`src/rtl/branch_sequencer_if.sv`:
```
// Control-unit <-> branch sequencer signal bundle: request side plus the
// datapath strobes the sequencer drives during branch T3..T6.
interface branch_sequencer_if;
    logic        start;
    logic [31:0] ir;
    logic        con_q;
    logic        busy;
    logic        done;
    logic        taken;
    logic        Gra;
    logic        Rout;
    logic        conIn;
    logic        PCout;
    logic        Yin;
    logic        Cout;
    logic        alu_add;
    logic        Zin;
    logic        Zlowout;
    logic        PCin;
    // latched instruction; the Ra and C fields are decoded from this copy
    logic [31:0] ir_lat;

    modport master (
        output start, ir, con_q,
        input  busy, done, taken, Gra, Rout, conIn, PCout, Yin, Cout,
               alu_add, Zin, Zlowout, PCin, ir_lat
    );

    modport slave (
        input  start, ir, con_q,
        output busy, done, taken, Gra, Rout, conIn, PCout, Yin, Cout,
               alu_add, Zin, Zlowout, PCin, ir_lat
    );
endinterface

```
`src/rtl/branch_sequencer.sv`:
```
// Conditional-branch step sequencer: holds Ra on the bus for CON to settle,
// builds PC + C in Z, and loads PC only when the CON flip-flop says taken.
module branch_sequencer #(
    parameter logic [4:0] BR_OPCODE = 5'b10010,
    parameter int         CON_LAT   = 4
) (
    input logic               clk,
    input logic               clear_n,
    branch_sequencer_if.slave bus
);
    // state | meaning
    // IDLE  | waiting for a branch start
    // EVAL  | Ra on bus, conIn held for CON_LAT cycles
    // LOADY | PC -> Y
    // ADD   | Y + C -> Z, sample CON result
    // WRITE | Z -> PC when taken, done pulse
    typedef enum logic [2:0] {IDLE, EVAL, LOADY, ADD, WRITE} state_t;

    localparam logic [3:0] CNT_INIT = 4'(CON_LAT - 1);

    state_t      state_q;
    logic [3:0]  cnt_q;
    logic [31:0] ir_q;
    logic        busy_q, done_q, taken_q;
    logic        gra_q, rout_q, conin_q;
    logic        pcout_q, yin_q;
    logic        cout_q, alu_add_q, zin_q;
    logic        zlowout_q, pcin_q;

    // outputs are loaded alongside the state they belong to, so every strobe
    // is a flop and nothing on the request side reaches them combinationally
    always_ff @(posedge clk or negedge clear_n) begin
        if (!clear_n) begin
            state_q   <= IDLE;
            cnt_q     <= '0;
            ir_q      <= '0;
            busy_q    <= 1'b0;
            done_q    <= 1'b0;
            taken_q   <= 1'b0;
            gra_q     <= 1'b0;
            rout_q    <= 1'b0;
            conin_q   <= 1'b0;
            pcout_q   <= 1'b0;
            yin_q     <= 1'b0;
            cout_q    <= 1'b0;
            alu_add_q <= 1'b0;
            zin_q     <= 1'b0;
            zlowout_q <= 1'b0;
            pcin_q    <= 1'b0;
        end else begin
            done_q    <= 1'b0;
            gra_q     <= 1'b0;
            rout_q    <= 1'b0;
            conin_q   <= 1'b0;
            pcout_q   <= 1'b0;
            yin_q     <= 1'b0;
            cout_q    <= 1'b0;
            alu_add_q <= 1'b0;
            zin_q     <= 1'b0;
            zlowout_q <= 1'b0;
            pcin_q    <= 1'b0;
            case (state_q)
                IDLE: begin
                    if (bus.start && (bus.ir[31:27] == BR_OPCODE)) begin
                        state_q <= EVAL;
                        ir_q    <= bus.ir;
                        cnt_q   <= CNT_INIT;
                        busy_q  <= 1'b1;
                        gra_q   <= 1'b1;
                        rout_q  <= 1'b1;
                        conin_q <= 1'b1;
                    end
                end
                EVAL: begin
                    if (cnt_q == 4'd0) begin
                        state_q <= LOADY;
                        pcout_q <= 1'b1;
                        yin_q   <= 1'b1;
                    end else begin
                        cnt_q   <= cnt_q - 4'd1;
                        gra_q   <= 1'b1;
                        rout_q  <= 1'b1;
                        conin_q <= 1'b1;
                    end
                end
                LOADY: begin
                    state_q   <= ADD;
                    cout_q    <= 1'b1;
                    alu_add_q <= 1'b1;
                    zin_q     <= 1'b1;
                end
                ADD: begin
                    state_q   <= WRITE;
                    taken_q   <= bus.con_q;
                    pcin_q    <= bus.con_q;
                    zlowout_q <= 1'b1;
                    done_q    <= 1'b1;
                end
                WRITE: begin
                    state_q <= IDLE;
                    busy_q  <= 1'b0;
                end
                default: begin
                    state_q <= IDLE;
                    busy_q  <= 1'b0;
                end
            endcase
        end
    end

    assign bus.busy    = busy_q;
    assign bus.done    = done_q;
    assign bus.taken   = taken_q;
    assign bus.Gra     = gra_q;
    assign bus.Rout    = rout_q;
    assign bus.conIn   = conin_q;
    assign bus.PCout   = pcout_q;
    assign bus.Yin     = yin_q;
    assign bus.Cout    = cout_q;
    assign bus.alu_add = alu_add_q;
    assign bus.Zin     = zin_q;
    assign bus.Zlowout = zlowout_q;
    assign bus.PCin    = pcin_q;
    assign bus.ir_lat  = ir_q;
endmodule

```
`src/flat_wrapper.sv`:
```
// flat-port wrapper written by rule: the top's interface ports become plain ports
module branch_sequencer_flat 
#(
    parameter logic [4:0] BR_OPCODE = 5'b10010,
    parameter int         CON_LAT   = 4
)
  (clk, clear_n, bus_start, bus_ir, bus_con_q, bus_busy, bus_done, bus_taken, bus_Gra, bus_Rout, bus_conIn, bus_PCout, bus_Yin, bus_Cout, bus_alu_add, bus_Zin, bus_Zlowout, bus_PCin, bus_ir_lat);
  branch_sequencer_if bus_i ();
  input logic clk;
  input logic clear_n;
  input wire logic [$bits(bus_i.start)-1:0] bus_start;
  input wire logic [$bits(bus_i.ir)-1:0] bus_ir;
  input wire logic [$bits(bus_i.con_q)-1:0] bus_con_q;
  output wire logic [$bits(bus_i.busy)-1:0] bus_busy;
  output wire logic [$bits(bus_i.done)-1:0] bus_done;
  output wire logic [$bits(bus_i.taken)-1:0] bus_taken;
  output wire logic [$bits(bus_i.Gra)-1:0] bus_Gra;
  output wire logic [$bits(bus_i.Rout)-1:0] bus_Rout;
  output wire logic [$bits(bus_i.conIn)-1:0] bus_conIn;
  output wire logic [$bits(bus_i.PCout)-1:0] bus_PCout;
  output wire logic [$bits(bus_i.Yin)-1:0] bus_Yin;
  output wire logic [$bits(bus_i.Cout)-1:0] bus_Cout;
  output wire logic [$bits(bus_i.alu_add)-1:0] bus_alu_add;
  output wire logic [$bits(bus_i.Zin)-1:0] bus_Zin;
  output wire logic [$bits(bus_i.Zlowout)-1:0] bus_Zlowout;
  output wire logic [$bits(bus_i.PCin)-1:0] bus_PCin;
  output wire logic [$bits(bus_i.ir_lat)-1:0] bus_ir_lat;
  assign bus_i.start = bus_start;
  assign bus_i.ir = bus_ir;
  assign bus_i.con_q = bus_con_q;
  assign bus_busy = bus_i.busy;
  assign bus_done = bus_i.done;
  assign bus_taken = bus_i.taken;
  assign bus_Gra = bus_i.Gra;
  assign bus_Rout = bus_i.Rout;
  assign bus_conIn = bus_i.conIn;
  assign bus_PCout = bus_i.PCout;
  assign bus_Yin = bus_i.Yin;
  assign bus_Cout = bus_i.Cout;
  assign bus_alu_add = bus_i.alu_add;
  assign bus_Zin = bus_i.Zin;
  assign bus_Zlowout = bus_i.Zlowout;
  assign bus_PCin = bus_i.PCin;
  assign bus_ir_lat = bus_i.ir_lat;
  branch_sequencer #(.BR_OPCODE(BR_OPCODE), .CON_LAT(CON_LAT)) u_core (.clk(clk), .clear_n(clear_n), .bus(bus_i));
endmodule
```
`config.mk`:
```
export PLATFORM = ihp-sg13g2
export DESIGN_NAME = branch_sequencer_flat
export DESIGN_NICKNAME = d
export VERILOG_FILES = /design/src/rtl/branch_sequencer_if.sv /design/src/rtl/branch_sequencer.sv /design/src/flat_wrapper.sv
export SDC_FILE = /design/constraint.sdc
export NUM_CORES = 1
export LEC_CHECK = 0
export BUFFER_PORTS_ARGS = -buffer_cell sg13g2_buf_2
export CAP_MARGIN = 30
export CORE_MARGIN = 25
export CORE_UTILIZATION = 45
export CTS_BUF_LIST = sg13g2_buf_2
export CTS_CLUSTER_DIAMETER = 200
export DETAILED_ROUTE_END_ITERATION = 8
export PLACE_DENSITY = 0.79
export SLEW_MARGIN = 20
export SYNTH_ARGS = -nofsm -noshare
export SYNTH_HDL_FRONTEND = slang
export SYNTH_SLANG_ARGS = --single-unit
```
`constraint.sdc`:
```
create_clock -name clk -period 1.3 [get_ports clk]
set_clock_uncertainty 0.15 [all_clocks]
set_input_delay 0.325 -clock clk [delete_from_list [all_inputs] [get_ports clk]]
set_output_delay 0.325 -clock clk [all_outputs]
set_load 0.05 [all_outputs]
```
==> results_dict.tcl, run 1 <==
set metrics [dict create \
    whs_ps 70.1 \
    gp_congestion 0.606 \
    clk_latency_ps 260 \
    power.density_nw_per_um2 1000 \
    yosysSeqAreaShare_pct 68.1 \
    wl_um 6700 \
    slew_headroom_pct 88.5 \
    hold_path.class "input port to flop" \
    startpoint_type "input port" \
    min_path_cells 2 \
    slowest_stage "nand4_1" \
    die_x_um 136 \
    setup_violations 0 \
    cts_setup_buffers 0 \
    critPathArrivalTime_ps 1160 \
    drv_fanout 0 \
    ir_drop_mv 4.65 \
    antenna_found_initial 0 \
    tightest_slew_ps 288 \
    mostFrequentLayoutCells "buf_2 (91), dfrbpq_1 (46), mux2_1 (28), inv_1 (7), buf_1 (7)" \
    cts_buffer_depth 2 \
    fmaxAchievable_mhz 847 \
    cts_tree "built" \
    antenna_cells 0 \
    clock_sinks 46 \
    rr_endpoint "u_core.cnt_q[2]" \
    drc_errors 0 \
    cts_root_buf "buf_2" \
    taps 0 \
    rsz0062_at_grt "false" \
    path_delay_family "simple AND/OR/NAND/NOR gates" \
    via_per_inst 5.28 \
    cp_cell_sequence "buf_2 > nor2b_1 > nand4_1 > nor4_2 > buf_8 > buf_16 > mux2_1" \
    synth_cell_types 24 \
    fin_crit_sh_pct 90.8 \
    ys_seq_elements 46 \
    final_antenna_net_count 0 \
    grt_usage_pct 5.02 \
    cts_buffers 9 \
    synth_nets 165 \
    row_count 22 \
    reg2reg_slack_ps 230 \
    die_y_um 136 \
    holdPathEnd "u_core.bus.PCin" \
    critical_path_class "input port to flop" \
    hpwlAfterDp_um 5540 \
    yosysTopAreaCell "dfrbpq_1" \
    utilization_pct 60.2 \
    layout-drive-gt1-share_pct 44.4 \
    syn_inst 129 \
    fillerInstances 366 \
    syn_to_final_growth_pct 28.5 \
    hold_viol_final 0 \
    grt_pass1_vias 1300 \
    die_area_um2 18400 \
    boundaryPins 81 \
    max_cap_violations 0 \
    reg2regPathDepth 4 \
    post-route-min-period_ps 1180 \
    htree_levels 3 \
    cp-end-kind "flop" \
    syn_avg_cell_area_um2 25.7 \
    hold_path.startpoint "bus_con_q" \
    crit_buf_inv 3 \
    r2r-start "u_core.state_q[0]" \
    drt_iter0_drc 59 \
    mostFrequentLayoutCell "buf_2" \
    power.leakage_uw 0.203 \
    wl_per_cell_um 29.8 \
    nNetsFinal 261 \
    grt_max_degree 9 \
    critical_path.max_fanout 8 \
    vias 1188 \
    syn_area_um2 3310 \
    synth.top_cells.by_area "dfrbpq_1 (68%), mux2_1 (15%), buf_8 (2.1%)" \
    start_util_pct 46.9 \
    status "complete, no violations" \
    grt_pass1_wl_um 9430 \
    hold_buffers 0 \
    yosys_warnings 1 \
    cts_resized 0 \
    final_area_um2 4260 \
    core_um2 7070 \
    synth_top_area_share_pct 68.1 \
    place_area_um2 4160 \
    clkSlewWorstSetupHoldPaths_ps 70 \
    port_buffers 80 \
    overflow 0 \
    maxSlewViolCount 0 \
    drt_pre_antenna_iters 4 \
    cp.required_ps 1280 \
    slowest_delay_ps 170 \
]
## worst reg2reg max path, stage delays in order (launching register included)
cell	delay, ps
dfrbpq_1	260
nand2b_1	150
or4_1	210
or3_1	140
o21ai_1	30
## cells in the mapped netlist
master	n
dfrbpq_1	46
mux2_1	28
buf_1	8
nor3_1	6
and2_1	5
inv_1	5
nor2_1	4
a21oi_1	3
buf_8	3
nand2b_1	3
nor2b_1	3
a22oi_1	2
or2_1	2
a21o_1	1
nand2_1	1
nand3b_1	1
nand4_1	1
nor4_1	1
nor4_2	1
o21ai_1	1
or3_1	1
or4_1	1
or4_2	1
xor2_1	1
## state kept, by name, indices dropped and copies added, names as in the netlist
register	cells
u_core.bus.Cout	1
u_core.state_q	3
u_core.bus.taken	1
u_core.bus.Zlowout	1
u_core.cnt_q	4
u_core.bus.ir_lat	32
u_core.bus.PCin	1
u_core.bus.PCout	1
u_core.bus.Rout	1
u_core.bus.busy	1
## cell type report
class | instances | area (um^2) | share of cell area (%)
Multi-Input combinational cell | 67 | 902 | 21.2
Clock buffer | 9 | 81.6 | 1.92
Clock inverter | 2 | 10.9 | 0.256
Inverter | 5 | 27.2 | 0.639
Sequential cell | 46 | 2250 | 52.9
Timing Repair Buffer | 96 | 982 | 23.1
## where the power goes
group | switching (uW) | total [uW] | internal (uW)
registers | 144 | 2570 | 2430
logic | 854 | 1280 | 426
clock network | 278 | 419 | 141
## worst max-delay path by stage
stage | cells after the start | slack (ps) | endpoint | start
6_report | 7 | 120 | u_core.bus.ir_lat[3] | bus_ir[28]
5_1_grt | 7 | 70 | u_core.bus.ir_lat[3] | bus_ir[28]
4_1_cts | 7 | 110 | u_core.bus.ir_lat[3] | bus_ir[28]
3_5_place_dp | 7 | -160 | u_core.bus.ir_lat[25] | bus_ir[28]
3_3_place_gp | 7 | -150 | u_core.bus.ir_lat[23] | bus_start
2_1_floorplan | 5 | -140 | u_core.bus.ir_lat[0] | bus_start
## metrics by stage
step / setup WS [ps] / TNS (ps) / total power, uW / instances
finish: 119 / 0 / 4270 / 225
global route: 73.7 / 0 / 4440 / 225
CTS: 114 / 0 / 4310 / 225
detailed placement: -155 / -4620 / 3910 / 214
global placement: -145 / -4300 / 3890 / 214
floorplan: -139 / -3830 / 3480 / 129
## kinds of logic (layout without fill, tap and decap cells)
family	count (synthesis)	in the layout	synth area share [%]
DFF	46	46	68.1
muxes	28	28	15.3
xor gates and xnor gates	1	1	0.438
and+or+nand+nor	31	31	9.32
buffers and inverters	16	112	4.71
AOI/OAI and AO/OA	7	7	2.13
## routing by layer
| metal | vias up | global-route usage, % | wire (um) | part of all wire [%] |
|---|---|---|---|---|
| Metal1 | 666 | - | - | - |
| Metal2 | 517 | 11.7 | 3350 | 50 |
| Metal3 | 5 | 8.69 | 3320 | 49 |
| Metal4 | 0 | 0 | 39 | 0.58 |
| Metal5 | - | 0 | 0 | 0 |
Note: power is estimated with default switching activity, not from simulation.
==> run 2: changes to the inputs <==
Settings changed: BUFFER_PORTS_ARGS -buffer_cell sg13g2_buf_2 to -buffer_cell sg13g2_buf_4.
==> run 2 against run 1 <==
  * Sequential share of layout area shrank 4.8 points
  * Clock power is essentially flat
  * Utilization grew 6.0 points
  * Via count grew 2.2%
  * Largest cell class unchanged
==> results_dict.tcl, run 2 (synthesis gave the netlist of run 1 again) <==
set metrics [dict create \
    ir_drop_mv 12.3 \
    status "complete, no violations" \
    taps 0 \
    setup_violations 0 \
    slowest_stage "nand4_1" \
    hpwlAfterDp_um 6250 \
    fin_crit_sh_pct 95.1 \
    drt_iter0_drc 59 \
    cp-end-kind "flop" \
    fin_ws_ps 63.7 \
    clock_sinks 46 \
    post-route-min-period_ps 1240 \
    tightest_slew_ps 292 \
    grt_pass1_wl_um 10600 \
    cts_tree "built" \
    start_util_pct 46.9 \
    grt_usage_pct 5.60 \
    mostFrequentLayoutCells "buf_4 (80), dfrbpq_1 (46), mux2_1 (28), buf_2 (11), buf_1 (9)" \
    slowest_delay_ps 180 \
    antenna_cells 0 \
    fillerInstances 310 \
    core_um2 7070 \
    multi_input_area_um2 902 \
    cts_setup_buffers 0 \
    critical_path_class "input port to flop" \
    cp_cell_sequence "buf_4 > nor2b_1 > nand4_1 > nor4_2 > buf_2 > buf_8 > mux2_1" \
    htree_levels 3 \
    die_area_um2 18400 \
    reg2reg_slack_ps 210 \
    grt_pass1_vias 1333 \
    largest_reg_flops 32 \
    grt_max_degree 9 \
    place_area_um2 4590 \
    dp_slack_ps -215 \
    die_y_um 136 \
    wl_per_cell_um 32.4 \
    slew_headroom_pct 88.4 \
    cts_root_buf "buf_2" \
    mostFrequentLayoutCell "buf_4" \
    cts_buffer_depth 2 \
    rsz0062_at_grt "false" \
    cts_buffers 9 \
    drt_pre_antenna_iters 4 \
    power.leakage_uw 0.195 \
    swShare_pct 29.5 \
    layout-drive-gt1-share_pct 43.6 \
    clk_latency_ps 250 \
    boundaryPins 81 \
    intPower_uw 3170 \
    p_switching_uw 1330 \
    wl_um 7300 \
    tns_ps 0 \
    nNetsFinal 261 \
    drc_errors 0 \
    critPathArrivalTime_ps 1220 \
    final_antenna_net_count 0 \
    final_area_um2 4680 \
    clkSlewWorstSetupHoldPaths_ps 60 \
    pwr-share-seq_pct 57.7 \
    whs_ps 76.4 \
    clkPwrFrac_pct 9.4 \
    seq_area_um2 2250 \
    row_count 22 \
    vias 1214 \
    cts_resized 0 \
    power.density_nw_per_um2 960 \
    hold_viol_final 0 \
    hold_buffers 0 \
    port_buffers 80 \
    critical_path.max_fanout 8 \
    via_per_inst 5.40 \
    cp.required_ps 1290 \
    gp_congestion 0.611 \
    pwr-share-comb_pct 32.9 \
    maxSlewViolCount 0 \
    startpoint_type "input port" \
    overflow 0 \
    max_cap_violations 0 \
    syn_to_final_growth_pct 41.4 \
    hold_path.class "input port to flop" \
    fmaxAchievable_mhz 809 \
    die_x_um 136 \
    drv_fanout 0 \
    antenna_found_initial 0 \
]
==> run 2: cell types whose count changed in the layout (fill, tap and decap cells not counted) <==
| cell | previous run | this run |
|---|---|---|
| buf_2 | 91 | 11 |
| buf_4 | 0 | 80 |
| buf_8 | 6 | 3 |
| buf_1 | 7 | 9 |
| buf_16 | 1 | 2 |
==> run 2: critical path: cells and delay by family <==
kind | cells | cell delay, ps
mux | 1 | 160
buf+inv | 3 | 300
simple gates | 3 | 450
==> run 2: cell type report <==
class | instances | area share [%]
clock buffer | 9 | 1.74
multi-input combinational | 67 | 19.3
timing repair buffer | 96 | 30.0
sequential | 46 | 48.1
clock inverter | 2 | 0.233
inverter | 5 | 0.581
==> run 2: power groups by stage <==
stage	Combinational, uW	Sequential [uW]	Clock [uW]
floorplan	384	3090	0
global placement	1460	2620	0
detailed placement	1490	2640	0
CTS	1500	2600	432
global route	1550	2630	486
finish	1480	2590	421
==> run 2: per-stage QoR <==
stage	instances	power (uW)	utilization, %
floorplan	129	3480	-
global placement	214	4080	64.9
detailed placement	214	4130	64.9
CTS	225	4530	66.3
global route	225	4670	66.3
finish	225	4490	66.3
==> run 2: path summary, 6_finish.rpt <==
path / from / end / depth (start not counted)
hold / removal: bus_con_q / u_core.bus.PCin / 2
max in group asynchronous: clear_n / u_core.bus.ir_lat[11] / 2
hold reg to reg: u_core.bus.ir_lat[29] / u_core.bus.ir_lat[29] / 1
min in group asynchronous: clear_n / u_core.bus.ir_lat[12] / 1
setup reg to reg: u_core.state_q[1] / u_core.bus.ir_lat[26] / 4
setup / recovery: bus_start / u_core.bus.ir_lat[26] / 7
==> run 2: metal layers <==
metal	track usage (%)	wire, um	part of all wire [%]	vias up
Metal2	14.4	4000	55	533
Metal1	-	-	-	669
Metal4	0	44	0.60	0
Metal3	8.63	3250	45	12
Metal5	0	0	0	-
==> run 3: changes to the inputs <==
Settings changed: BUFFER_PORTS_ARGS -buffer_cell sg13g2_buf_4 to not set, CORE_UTILIZATION 45 to 55, DONT_BUFFER_PORTS set to 1, PLACE_DENSITY 0.79 to 0.78.
==> run 3 against run 2 <==
  * The run now ends with max-fanout violations unresolved
  * Maximum frequency is 0.80% lower
  * Worst hold slack got worse by 59 ps
  * Critical path depth is the same
  * Cell count down 34%
  * Register-to-register slack worse by 40 ps
  * Cell area shrank 24%
  * Power down 10%
  * Clock-buffer cell count is the same
  * Utilization fell by 4.6 points
  * Critical path type unchanged
  * Largest cell class unchanged
==> results_dict.tcl, run 3 (synthesis gave the netlist of run 1 again) <==
set metrics [dict create \
    cp-end-kind "flop" \
    cts_buffer_depth 2 \
    power.leakage_uw 0.165 \
    critPathArrivalTime_ps 1230 \
    cp.required_ps 1290 \
    cts_root_buf "buf_2" \
    taps 0 \
    status "complete, but fails checks" \
    critical_path.max_fanout 8 \
    die_y_um 128 \
    reg2reg_slack_ps 170 \
    fin_crit_sh_pct 95.9 \
    metal4_length_um 40 \
    wl_um 6090 \
    power.density_nw_per_um2 1130 \
    layout-drive-gt1-share_pct 13.4 \
    slew_headroom_pct 87.2 \
    cts_tree "built" \
    violations "max-fanout violations" \
    wl_per_cell_um 40.8 \
    overflow 0 \
    clock_sinks 46 \
    largest_reg_flops 32 \
    grt_pass1_vias 1047 \
    die_area_um2 16300 \
    fmaxAchievable_mhz 802 \
    rsz0062_at_grt "false" \
    max_cap_violations 0 \
    die_x_um 128 \
    whs_ps 17.7 \
    reg2regPathDepth 5 \
    port_buffers 0 \
    syn_to_final_growth_pct 8.05 \
    htree_levels 3 \
    metal3_length_um 2600 \
    grt_max_degree 47 \
    grt_usage_pct 5.20 \
    clkSlewWorstSetupHoldPaths_ps 70 \
    row_count 20 \
    gp_congestion 0.558 \
    hold_viol_final 0 \
    startpoint_type "input port" \
    post-route-min-period_ps 1250 \
    grt_pass1_wl_um 8500 \
    clk_latency_ps 250 \
    start_util_pct 57.0 \
    mostFrequentLayoutCell "dfrbpq_1" \
    cts_buffers 9 \
    ir_drop_mv 6.24 \
    via_per_inst 6.60 \
    drt_pre_antenna_iters 4 \
    antenna_cells 0 \
    critical_path_class "input port to flop" \
    final_antenna_net_count 0 \
    drv_fanout 1 \
    drt-metal2-wl_um 3450 \
    placedCellCount 131 \
    antenna_found_initial 0 \
    tightest_slew_ps 322 \
    boundaryPins 81 \
    drc_errors 0 \
    hpwlAfterDp_um 4820 \
    core_um2 5810 \
    mostFrequentLayoutCells "dfrbpq_1 (46), mux2_1 (28), buf_2 (11), inv_1 (7)" \
    setup_violations 0 \
    drt_iter0_drc 47 \
    hold_path.class "input port to async pin" \
    vias 983 \
    layout.cells.non_filler 149 \
    maxSlewViolCount 0 \
    nNetsFinal 185 \
]
-- run 3: final cells by class --
cell class / count / area, um^2
timing repair buffer: 20 / 303
clock inverter: 2 / 10.9
fill: 270 / 2230
clock buffer: 9 / 81.6
multi-input combinational: 67 / 902
inverter: 5 / 27.2
sequential: 46 / 2250
-- run 3: stage by stage --
stage / TNS (ps) / worst slack, ps / utilization (%) / power (uW) / area (um^2)
floorplan: -3830 / -139 / - / 3480 / 3310
global placement: -1870 / -110 / 58.0 / 3610 / 3370
detailed placement: -5260 / -362 / 58.1 / 3640 / 3370
CTS: 0 / 2.84 / 60.0 / 4050 / 3480
global route: 0 / 18.5 / 61.6 / 4180 / 3580
finish: 0 / 53.7 / 61.6 / 4030 / 3580
-- run 3: path summary, 6_finish.rpt --
path / endpoint / start
max in group asynchronous: u_core.bus.ir_lat[7] / clear_n
max reg2reg: u_core.bus.ir_lat[20] / u_core.state_q[1]
max: u_core.bus.ir_lat[20] / bus_ir[28]
min reg2reg: u_core.cnt_q[3] / u_core.cnt_q[3]
min in group clk: u_core.bus.ir_lat[4] / bus_ir[4]
min: u_core.bus.ir_lat[28] / clear_n
-- run 3: report_power, final --
| part | switching (uW) | internal [uW] |
|---|---|---|
| clock network | 287 | 142 |
| registers | 645 | 2430 |
| logic | 291 | 236 |
-- run 3: critical path: stages --
cell	delay, ps
nor2b_1	90
nand4_1	170
nor4_2	190
buf_8	120
buf_1	80
buf_8	90
mux2_1	160
-- run 3: repair_timing --
item / CTS / global route
hold buffers: 1 / 4
pin swaps: 1 / 2
resized for setup: 1 / 2
setup buffers: 0 / 2
setup endpoints to repair: 8 / 8
hold endpoints to repair: 1 / 11
-- run 3: metal layers --
layer	track usage, %	part of all wire, %
Metal2	13.2	57
Metal4	0	0.66
Metal3	8.16	43
Metal5	0	0
